--- config.mk ---
export PLATFORM = ihp-sg13g2
export DESIGN_NAME = time_display
export DESIGN_NICKNAME = d
export VERILOG_FILES = /design/src/rtl/time_display_pkg.sv /design/src/rtl/time_display_seg7_decode.sv /design/src/rtl/time_display.sv
export SDC_FILE = /design/constraint.sdc
export NUM_CORES = 1
export LEC_CHECK = 0
export ABC_AREA = 1
export BUFFER_PORTS_ARGS = -buffer_cell sg13g2_buf_2
export CORE_MARGIN = 20
export CORE_UTILIZATION = 30
export CTS_CLUSTER_DIAMETER = 60
export DETAILED_ROUTE_END_ITERATION = 12
export HOLD_SLACK_MARGIN = 0.15
export PLACE_DENSITY = 0.49
export SYNTH_ARGS = -nofsm -noshare
export SYNTH_HDL_FRONTEND = slang
export SYNTH_SLANG_ARGS = --single-unit
--- constraint.sdc ---
create_clock -name clk -period 5.1 [get_ports clk]
set_input_delay 0 -clock clk [delete_from_list [all_inputs] [get_ports clk]]
set_output_delay 0 -clock clk [all_outputs]
set_load 0.02 [all_outputs]
--- src/rtl/time_display_pkg.sv ---
// time_display_pkg
// Shared definitions for the stopwatch display back end: active-low
// seven-segment glyph constants ({dp,g,f,e,d,c,b,a}), the display mode
// enum and a digit-to-glyph helper.
package time_display_pkg;

    localparam logic [7:0] SEG_BLANK   = 8'hFF;
    localparam logic [7:0] SEG_DASH    = 8'hBF;
    localparam logic [7:0] SEG_DP_MASK = 8'h7F;  // AND-mask that lights dp

    localparam logic [7:0] SEG_0 = 8'hC0;
    localparam logic [7:0] SEG_1 = 8'hF9;
    localparam logic [7:0] SEG_2 = 8'hA4;
    localparam logic [7:0] SEG_3 = 8'hB0;
    localparam logic [7:0] SEG_4 = 8'h99;
    localparam logic [7:0] SEG_5 = 8'h92;
    localparam logic [7:0] SEG_6 = 8'h82;
    localparam logic [7:0] SEG_7 = 8'hF8;
    localparam logic [7:0] SEG_8 = 8'h80;
    localparam logic [7:0] SEG_9 = 8'h90;

    typedef enum logic {
        LIVE   = 1'b0,
        FROZEN = 1'b1
    } mode_e;

    // Glyph for a BCD digit; anything outside 0-9 shows a dash.
    function automatic logic [7:0] glyph(input logic [3:0] digit);
        logic [7:0] seg;
        case (digit)
            4'd0:    seg = SEG_0;
            4'd1:    seg = SEG_1;
            4'd2:    seg = SEG_2;
            4'd3:    seg = SEG_3;
            4'd4:    seg = SEG_4;
            4'd5:    seg = SEG_5;
            4'd6:    seg = SEG_6;
            4'd7:    seg = SEG_7;
            4'd8:    seg = SEG_8;
            4'd9:    seg = SEG_9;
            default: seg = SEG_DASH;
        endcase
        return seg;
    endfunction

endpackage

--- src/rtl/time_display_seg7_decode.sv ---
// seg7_decode
// Purely combinational digit decoder with a per-position range limit.
// Ports:
//   i_digit  4-bit digit to show
//   i_max    largest legal value for this display position
//   o_seg    active-low glyph {dp,g,f,e,d,c,b,a}, dp off; dash if out of range
module seg7_decode
    import time_display_pkg::*;
(
    input  logic [3:0] i_digit,
    input  logic [3:0] i_max,
    output logic [7:0] o_seg
);

    always_comb begin
        o_seg = SEG_DASH;
        if (i_digit <= i_max) begin
            o_seg = glyph(i_digit);
        end
    end

endmodule

--- src/rtl/time_display.sv ---
// time_display
// Stopwatch display back end for four DE10-Lite HEX displays (MM.SS).
// Shadows the BCD time digits (live or lap-frozen), decodes them to
// registered seven-segment outputs, blanks a leading minute-tens zero,
// lights the MM.SS separator and blinks the whole display while paused.
// Ports:
//   clk          system clock
//   rst_n        asynchronous active-low reset
//   sec_ones     BCD 0-9       sec_tens   BCD 0-5
//   min_ones     BCD 0-9       min_tens   BCD 0-9
//   blink_en     level, enables blinking (paused)
//   lap_capture  pulse, freeze the shown time
//   lap_release  pulse, return to the live time
//   hex0..hex3   active-low segments {dp,g,f,e,d,c,b,a}; hex0 = sec_ones
//   frozen       high while the display is lap-frozen
module time_display
    import time_display_pkg::*;
#(
    parameter int unsigned BLINK_HALF = 25_000_000,
    parameter bit          LZ_BLANK   = 1'b1
) (
    input  logic       clk,
    input  logic       rst_n,
    input  logic [3:0] sec_ones,
    input  logic [3:0] sec_tens,
    input  logic [3:0] min_ones,
    input  logic [3:0] min_tens,
    input  logic       blink_en,
    input  logic       lap_capture,
    input  logic       lap_release,
    output logic [7:0] hex0,
    output logic [7:0] hex1,
    output logic [7:0] hex2,
    output logic [7:0] hex3,
    output logic       frozen
);

    localparam int unsigned CW = $clog2(BLINK_HALF);

    mode_e            r_state;
    mode_e            w_state_next;
    logic             w_load;
    logic [3:0][3:0]  r_digit;     // [0]=sec_ones .. [3]=min_tens
    logic [CW-1:0]    r_blink_cnt;
    logic             r_phase;
    logic [3:0][7:0]  w_seg;
    logic [3:0][7:0]  w_hex_next;
    logic [3:0][7:0]  r_hex;

    // ---------------- mode FSM ----------------
    always_ff @(posedge clk or negedge rst_n) begin
        if (!rst_n) begin
            r_state <= LIVE;
        end else begin
            r_state <= w_state_next;
        end
    end

    always_comb begin
        w_state_next = r_state;
        unique case (r_state)
            LIVE:   if (lap_capture && !lap_release) w_state_next = FROZEN;
            FROZEN: if (lap_release && !lap_capture) w_state_next = LIVE;
            default: w_state_next = LIVE;
        endcase
    end

    // Shadows also load in the release cycle so the live time reaches the
    // outputs with the same 2-cycle latency as an ordinary digit change.
    assign w_load = (r_state == LIVE) || (w_state_next == LIVE);

    always_ff @(posedge clk or negedge rst_n) begin
        if (!rst_n) begin
            r_digit <= '0;
        end else if (w_load) begin
            r_digit <= {min_tens, min_ones, sec_tens, sec_ones};
        end
    end

    // ---------------- blink timer ----------------
    always_ff @(posedge clk or negedge rst_n) begin
        if (!rst_n) begin
            r_blink_cnt <= '0;
            r_phase     <= 1'b0;
        end else if (!blink_en) begin
            r_blink_cnt <= '0;
            r_phase     <= 1'b0;
        end else if (r_blink_cnt == CW'(BLINK_HALF - 1)) begin
            r_blink_cnt <= '0;
            r_phase     <= ~r_phase;
        end else begin
            r_blink_cnt <= r_blink_cnt + CW'(1);
        end
    end

    // ---------------- decode ----------------
    seg7_decode u_dec_sec_ones (.i_digit(r_digit[0]), .i_max(4'd9), .o_seg(w_seg[0]));
    seg7_decode u_dec_sec_tens (.i_digit(r_digit[1]), .i_max(4'd5), .o_seg(w_seg[1]));
    seg7_decode u_dec_min_ones (.i_digit(r_digit[2]), .i_max(4'd9), .o_seg(w_seg[2]));
    seg7_decode u_dec_min_tens (.i_digit(r_digit[3]), .i_max(4'd9), .o_seg(w_seg[3]));

    // ---------------- blanking mux ----------------
    always_comb begin
        w_hex_next    = w_seg;
        w_hex_next[2] = w_seg[2] & SEG_DP_MASK;   // MM.SS separator
        if (LZ_BLANK && (r_digit[3] == 4'd0)) begin
            w_hex_next[3] = SEG_BLANK;
        end
        // blink_en is used unregistered so the display returns one cycle
        // after it drops, without waiting for the phase register to clear.
        if (blink_en && r_phase) begin
            w_hex_next = {4{SEG_BLANK}};
        end
    end

    always_ff @(posedge clk or negedge rst_n) begin
        if (!rst_n) begin
            r_hex <= '1;
        end else begin
            r_hex <= w_hex_next;
        end
    end

    assign hex0   = r_hex[0];
    assign hex1   = r_hex[1];
    assign hex2   = r_hex[2];
    assign hex3   = r_hex[3];
    assign frozen = (r_state == FROZEN);

endmodule

After elaboration in Yosys (flattened, before gate mapping)
Memory sizes are Yosys's and may differ from the RTL's.
Cells that the tools add are included.
{ "totals": {"output_inout_bits": 33, "register_bits": 75, "inputBits": 21, "n_memories": 4, "word_cells": 45, "mem_bits_ro": 448} }
{ "op_classes": {"n_lt_le_gt_ge": 4, "n_reduce_logical": 7, "eq_ne": 2, "mux": 13, "bitwise_logic": 3, "n_addsub": 1} }
{ "memory_table": {"columns": ["name", "depth", "width", "rd", "rd_clocked_by_memory_dff", "wr", "line", "text"], "rows": [
  ["(no name shown)", 16, 7, 1, 0, 0, "time_display_pkg.sv:30", "case (digit)"],
  ["(no name shown)", 16, 7, 1, 0, 0, "time_display_pkg.sv:30", null],
  ["(no name shown)", 16, 7, 1, 0, 0, "time_display_pkg.sv:30", null],
  ["(no name shown)", 16, 7, 1, 0, 0, "time_display_pkg.sv:30", null]
]} }
{ "op_table": {"columns": ["operator", "count"], "rows": [
  ["$mux W25", 2],
  ["$mux W32", 1],
  ["$mux W8", 4],
  ["$add A25 B1 Y25 const B", 1],
  ["$eq A25 B25 Y1 const B", 1],
  ["$le A4 B4 Y1 const B", 3],
  ["$mux W7", 1],
  ["$le A4 B3 Y1 const B", 1],
  ["$logic_not A4 Y1", 1],
  ["$mux W1", 4],
  ["$logic_and A1 B1 Y1", 3],
  ["$not A1 Y1", 3],
  ["$logic_not A1 Y1", 2],
  ["$ne A2 B1 Y1 const B", 1],
  ["$pmux W1 S2", 1],
  ["$logic_or A1 B1 Y1", 1]
]} }

Logic depth before layout (Yosys ltp)
Gate-level depths: netlist (run 1).
{ "logic_depth": {"word_depth": 6, "depth_mapped": 12, "depth_no_buf": 12} }

By module
Synthesis (run 1) repeated with hierarchy kept, for this count alone.
{ "hier_totals": {"cells_unflattened": 460, "hier_area_um2": 6965.3} }
{ "modules_own_cells": {"columns": ["module", "seq_area_each_um2", "cells_per_inst", "n_inst", "area_per_inst_um2"], "rows": [
  ["time_display", 3674.2, 296, 1, 5499.4],
  ["seg7_decode", 0.0, 41, 4, 366.5]
]} }

Worst setup path after synthesis (run 1)
Ideal clock, no wire load.
{ "synth_timing": {"path_kind": "reg-to-reg", "startpoint": "register r_blink_cnt[0]", "endpoint": "register r_blink_cnt[24]", "arrival_ps": 1522, "required_time_ps": 4981, "path_buffers": 0, "slack_ps": 3459, "period_less_slack_ps": 1641, "setup_time_ps": 119, "stages_incl_launch_ff": 12, "path_cell_list": "dfrbpq_1 > nand2_2 > nor3_2 > nand4_1 > nor3_2 > nand4_1 > nor3_2 > nand4_1 > nor3_2 > nand2_2 > nand2_2 > nor2b_2"} }
{ "synth_via": {"elab_chain_cells": 3, "word_cells_on_any_way": 4, "cone_classes": "1 x add/sub; 1 x eq/ne; 2 x mux"} }
{ "synth_lines": {"columns": ["item", "line", "text"], "rows": [
  ["start: declaration", "time_display.sv:44", "logic [CW-1:0] r_blink_cnt;"],
  ["start signal: assignment", "time_display.sv:92", "r_blink_cnt <= r_blink_cnt + CW'(1);"],
  ["$add A25 B1 Y25 / $eq A25 B25 Y1 (equally long branches)", "time_display.sv:92, time_display.sv:88", null],
  ["$mux W25 *", "time_display.sv:88", "end else if (r_blink_cnt == CW'(BLINK_HALF - 1)) begin"],
  ["$mux W25 *", "time_display.sv:85", "end else if (!blink_en) begin"]
]} }
Every way passes the cells marked *; elsewhere a longest branch is shown, timed or not.
A chain may end at the register's enable or synchronous reset.

Worst setup path in the final report (run 1)
Ends and elaborated chain as after synthesis.

==> impl_results.md, run 1 <==
- End-of-flow core utilization: 39.4%
- CP Cell Sequence: nand2_2 > nor3_2 > nand4_1 > nor3_2 > nand4_1 > nor3_2 > nand4_1 > nor3_2 > nand2_2 > nand2_2 > nor2b_2
- CORE AREA: 18000 sq um
- Arrival time of the worst setup path: 2.12 ns
- Tmin final: 1.91 ns
- Power Density: 201 nW/um^2
- First-pass GRT wire length: 15100 microns
- Std-Cell Rows: 35
- TNS Setup: 0 ns
- Pre-Repair DR Iteration Count: 5
- Final-layout fill cell count: 1135
- Final Setup Violations: 0
- Reg clk slew, reported paths: 0.03 ns
- Diode count: 0
- Die Y: 177 microns
- Top Ports: 54
- Die width: 177 microns
- Mapped Area: roughly 5600 sq um
- Slew Viols, Final: 0
- Switching part of the total power: a little under a fifth
- RSZ-0062 raised after global routing: false
- Antenna Nets Post-Route: 0
- Reg-to-reg startpoint: r_blink_cnt[0]$_DFF_PN0_
- CP Class: reg2reg
- DR WL/cell: 20.6 microns
- Yosys top cell by area: dfrbpq_1
- Initial core utilization: a little under a third
- Startpoint types: flop
- DRT Wirelength: around 9500 microns
- Status: complete, but fails checks
- Max-fanout violation count: 1
- Max IR drop VDD: 0.00202 V
- Psw: around 0.27 mW
- Combinational share of power: 13.0%
- Flop pwr share: approximately three fifths
- Initial DRC Count: 39
- Static Leak: 720 nW
- Post-synth cell types: 22
- Root buf cell: buf_4
- Worst setup path end: r_blink_cnt[24]$_DFF_PN0_
- H-tree depth: 4
- Sink Count: 71
- Setup Buffers After CTS: 0
- Via count: between 2k and 2.5k
- R2R Path End: r_blink_cnt[24]$_DFF_PN0_
- Vias in the first global route: 2530
- Top-count cell post-synth: inv_1
- Reg2Reg Setup Slack: 3.19 ns
- Final HPWL DP: 7050 microns
- Post-synthesis area per instance: 16.3 sq um
- Yosys warns: 1
- Critical Path Slowest Stage Cell: nand4_1
- # resized after CTS: 0
- Failing checks: fanout limit
- Hold_ws: around 0.16 ns
- Clock Skews: 0.00289 ns
- Layout cell share with drive strength beyond 1: about 16%
- CTS max path bufs: 2
- Top cell type's share of synthesized area: 62.0%
- Initial antenna violation count: 0
- GP Congestion: 0.520
- Critical path depth: 11
- Final hold vios: 0
- Clock share of power: 27.3%
- Top Family by Delay on Critical Path: simple AND/OR/NAND/NOR gates
- Dominant cells by area after synthesis: dfrbpq_1, inv_1, nor2_1
- Worst path buffer plus inverter count: 0
- #FFs+latches synth: 71
- Die area: 31200 sq um
- Worst slew pin tran: 0.251 ns
- Post-Synthesis Cells: around 340
- Clock Latency Late Sink: 0.32 ns
- CTS buffer count: 17
- Max Cap Violations: 0
- CP startpoint: r_blink_cnt[0]$_DFF_PN0_
- Port Buf Inserts: 50
- Placed insts: 401
- Gr ovfl total: 0
- Final net count: 475
- Largest net degree at the start of global routing: 17
- Number of tapcells: 0
- CP max stage delay: roughly 0.25 ns
- Crit path max fanout: 4
- Fin cells: approximately 460
- Period utilization: between 30% and 40%
- Post-synthesis sequential area ratio: 62.0%
- Top cells by instance count after synthesis: inv_1, dfrbpq_1, nor2_1
- R2r worst-path depth: 11
- Crit-path most repeated cell: nor3_2
- Fmax: 523 MHz
- P&R area growth vs syn: 26.9%
- Tot GR Track Use: 4.28%
- Critical Path RT: 5.31 ns
- Critical path capture point type: flop
- Via/cell ratio: 5.30
- Final Power: 1.43 mW
- HP Class: in2reg
- Internal cell power: about 1.2 mW
- Top_reg_cell synth: dfrbpq_1
- DR DRC count: 0
- CTS tree: built
- Worst slew margin: 90.0%
sequential cells by signal, indices dropped and copies added, names as in the netlist:
register,count
r_blink_cnt,25
hex0,7
hex1,6
r_digit,16
hex3,7
hex2,8
r_phase,1
frozen,1
routing by layer:
metal / up-vias / wire, microns / global-route usage, %
Metal5: - / 11 / 0
Metal4: 4 / 64 / 0
Metal3: 24 / 4240 / 7.16
Metal2: 1058 / 5190 / 10.3
Metal1: 1359 / - / -
how the worst min path moves through the flow:
stage | startpoint | to | slack [ns] | depth (start not counted)
2_1_floorplan | lap_release | frozen$_DFF_PN0_ | 0.07 | 1
3_3_place_gp | lap_release | frozen$_DFF_PN0_ | 0.14 | 2
3_5_place_dp | lap_release | frozen$_DFF_PN0_ | 0.16 | 2
4_1_cts | lap_capture | r_digit[11]$_DFFE_PN0P_ | 0.16 | 4
5_1_grt | lap_capture | r_digit[14]$_DFFE_PN0P_ | 0.17 | 4
6_report | lap_capture | r_digit[15]$_DFFE_PN0P_ | 0.16 | 4
kinds of logic after synthesis:
kind of cell	count (synthesis)	synth area share [%]
flops	71	62.0
compound gates	41	7.02
mux	2	0.647
buf+inv	85	8.61
simple gates	143	21.6
other cells	1	0.129
tightest hold or removal path: stages:
cell and delay, ns:
buf_2 0.06, o21ai_1 0.10, buf_1 0.16, o21ai_1 0.10
per-stage QoR:
| step | setup WS, ns | area [sq um] |
|---|---|---|
| finish | 3.19 | 7110 |
| global route | 2.98 | 7110 |
| detailed placement | 3.19 | 6120 |
| floorplan | 3.46 | 5620 |
| CTS | 3.17 | 7110 |
| global placement | 3.26 | 6120 |
placed cells by master, fill, tap and decap left out, types with 2 or more instances in the layout:
master          n
a21oi_1        14
a221oi_1        4
and2_1          3
buf_1          16
buf_2          50
buf_8          16
dfrbpq_1       71
dlygate4sd3_1  34
inv_1          83
mux2_1          2
nand2_1        32
nand2_2         3
nand3_1         3
nand4_1         4
nor2_1         50
nor2b_1         4
nor3_1         32
nor3_2          4
nor4_1          5
o21ai_1        23
tiehi           3
final cells by class:
cell class / count / area [sq um] / share of cell area (%)
Sequential cell: 71 / 3480 / 48.9
Multi-Input combinational cell: 186 / 1640 / 23.0
Timing Repair Buffer: 100 / 1120 / 15.8
Inverter: 75 / 410 / 5.76
Clock buffer: 17 / 392 / 5.51
Clock inverter: 9 / 49.0 / 0.689
Tie cell: 3 / 21.8 / 0.306
power by group through the flow:
stage / clock network, mW / registers [mW] / logic (mW)
detailed placement: 0 / 0.859 / 0.167
global route: 0.424 / 0.855 / 0.208
finish: 0.390 / 0.852 / 0.185
floorplan: 0 / 0.855 / 0.0974
CTS: 0.402 / 0.852 / 0.190
global placement: 0 / 0.859 / 0.166
what timing repair did:
action	4_1_cts	5_1_grt
endpoints found under the setup margin	0	0
endpoints found under the hold margin	33	0
hold buffers	34	0
Power figures use the tool's default switching activity.
==> inputs of run 2 (changes only) <==
Clock period 5.1 ns to 1.8 ns, I/O delays scaled along.
==> impl_results.md, run 2 (synthesis gave the netlist of run 1 again) <==
- Antenna Nets Post-Route: 0
- Sink Count: 71
- Hold endpoint: r_digit[13]$_DFFE_PN0P_
- Critical Path Slowest Stage Cell: nor3_2
- CP Cell Sequence: nand2_2 > nor3_2 > nand4_1 > buf_2 > nor3_2 > nand4_1 > nor3_2 > nand4_1 > nor3_2 > nand2_2 > nand2_2 > nor2b_2
- Critical path depth: 12
- Min-delay src: lap_capture
- Diode count: 0
- CP Class: reg2reg
- R2R Path End: r_blink_cnt[24]$_DFF_PN0_
- Max Cap Violations: 0
- Final hold vios: 0
- Post-route worst setup slack: roughly 0.13 ns
- Number of tapcells: 0
- Critical Path RT: between 2 and 2.5 ns
- Max FFs per register: 25
- CP max stage delay: 0.20 ns
- Final Setup Violations: 0
- Layout cell share with drive strength beyond 1: 16.9%
- Reg clk slew, reported paths: 0.03 ns
- Metal2 Use GR: 10.4%
- Period utilization: 93.0%
- First-pass GRT wire length: 15100 microns
- Vias in the first global route: approximately 2.6k
- GRT Metal4 Usage: 0%
- Failing checks: fanout limit
- H-tree depth: 4
- Worst path buffer plus inverter count: 1
- Final Power: 4.01 mW
- Reg2Reg Setup Slack: 0.13 ns
- CTS buffer count: 17
- Top Family by Delay on Critical Path: simple AND/OR/NAND/NOR gates
- Status: complete, but fails checks
- Gr ovfl total: 0
- Die width: ~180 microns
- GRT Max-Usage Layer: Metal2
- Crit-path most repeated cell: nor3_2
- Initial DRC Count: 29
- Via count: 2393
- Max IR drop VDD: 0.0106 V
- Fmax: 597 MHz
- Root buf cell: buf_4
- Setup WS pre-CTS: 0.138 ns
- GP Congestion: 0.521
- DP Area: 6180 sq um
- Slew Viols, Final: 0
- Critical path capture point type: flop
- Top Ports: 54
- CTS max path bufs: 2
- Design area: 7000 sq um
- Clock Latency Late Sink: ~0.33 ns
- End-of-flow core utilization: between 30% and 40%
- Most common cell after layout, fill and taps aside: inv_1
- Register with the highest flop count: r_blink_cnt
- Tmin final: 1.67 ns
- P&R area growth vs syn: 24.9%
- Worst slew pin tran: 0.260 ns
- Die area: 31200 sq um
- Max-fanout violation count: 1
- Reg-to-reg startpoint: r_blink_cnt[1]$_DFF_PN0_
- Die Y: 177 microns
- HP Class: in2reg
- Clock Skews: between 0.002 and 0.003 ns
- Startpoint types: flop
- R2r worst-path depth: 12
- Commonest cells after routing, fill and taps aside: inv_1, dfrbpq_1, buf_2
- Min-Delay Path Depth: 5
- Largest net degree at the start of global routing: 17
- Initial antenna violation count: 0
- Worst slew margin: 89.6%
- DR DRC count: 0
- Arrival time of the worst setup path: 1.89 ns
- Metal3 Use GR: 7.15%
- DRT Wirelength: around 9300 microns
- DR WL/cell: ~20 microns
- Static Leak: 724 nW
- CTS tree: built
- Initial core utilization: 31.1%
- Pre-Repair DR Iteration Count: 4
- Crit path max fanout: 4
- Via/cell ratio: 5.19
- Final net count: 475
- CORE AREA: 18000 sq um
- Std-Cell Rows: 35
- Tot GR Track Use: 4.30%
- Power Density: 573 nW/um^2
- Port Buf Inserts: 50
- Final-layout fill cell count: about 1.2k
- Final HPWL DP: approximately 7100 microns
run 2: timing repair:
item	in CTS	in global routing
hold buffers	21	0
setup buffers	0	4
endpoints found under the setup margin	0	4
resized for setup	0	1
hold endpoints to repair	51	0
run 2: worst max-delay path by stage:
stage,to,slack [ns],startpoint
final,r_blink_cnt[24]$_DFF_PN0_,0.13,r_blink_cnt[1]$_DFF_PN0_
after detailed placement,r_blink_cnt[24]$_DFF_PN0_,0.14,r_blink_cnt[0]$_DFF_PN0_
after floorplan,r_blink_cnt[24]$_DFF_PN0_,0.16,r_blink_cnt[0]$_DFF_PN0_
after global placement,r_blink_cnt[24]$_DFF_PN0_,0.18,r_blink_cnt[0]$_DFF_PN0_
after global routing,r_blink_cnt[24]$_DFF_PN0_,-0.02,r_blink_cnt[1]$_DFF_PN0_
after CTS,r_blink_cnt[24]$_DFF_PN0_,0.11,r_blink_cnt[0]$_DFF_PN0_
run 2: routing by layer:
metal	routed length (microns)	vias to the layer above
Metal1	-	1370
Metal2	5050	1013
Metal3	4240	10
Metal4	37	0
Metal5	0	-
run 2: tightest hold or removal path, cell delays in order:
cell     delay [ns]
buf_2          0.06
o21ai_1        0.15
buf_1          0.17
nand2_1        0.06
o21ai_1        0.04
run 2: stage by stage:
step / TNS (ns) / hold slack [ns] / instances
6_report: 0 / 0.171 / 461
4_1_cts: 0 / 0.167 / 457
2_1_floorplan: 0 / 0.0738 / 345
5_1_grt: -0.0251 / 0.192 / 461
3_3_place_gp: 0 / 0.140 / 410
3_5_place_dp: 0 / 0.158 / 410
run 2: final cells by class:
type                       count  area (sq um)  area share [%]
timing repair buffer         100          1010            14.4
tie                            3          21.8           0.311
multi-input combinational    186          1640            23.4
inverter                      75           410            5.86
sequential                    71          3480            49.7
clock buffer                  17           392            5.60
clock inverter                 9          49.0           0.700
run 2: power by group:
group,internal (mW),switching (mW)
Combinational,0.198,0.295
Clock,0.683,0.421
Sequential,2.36,0.0510
Total,3.24,0.767
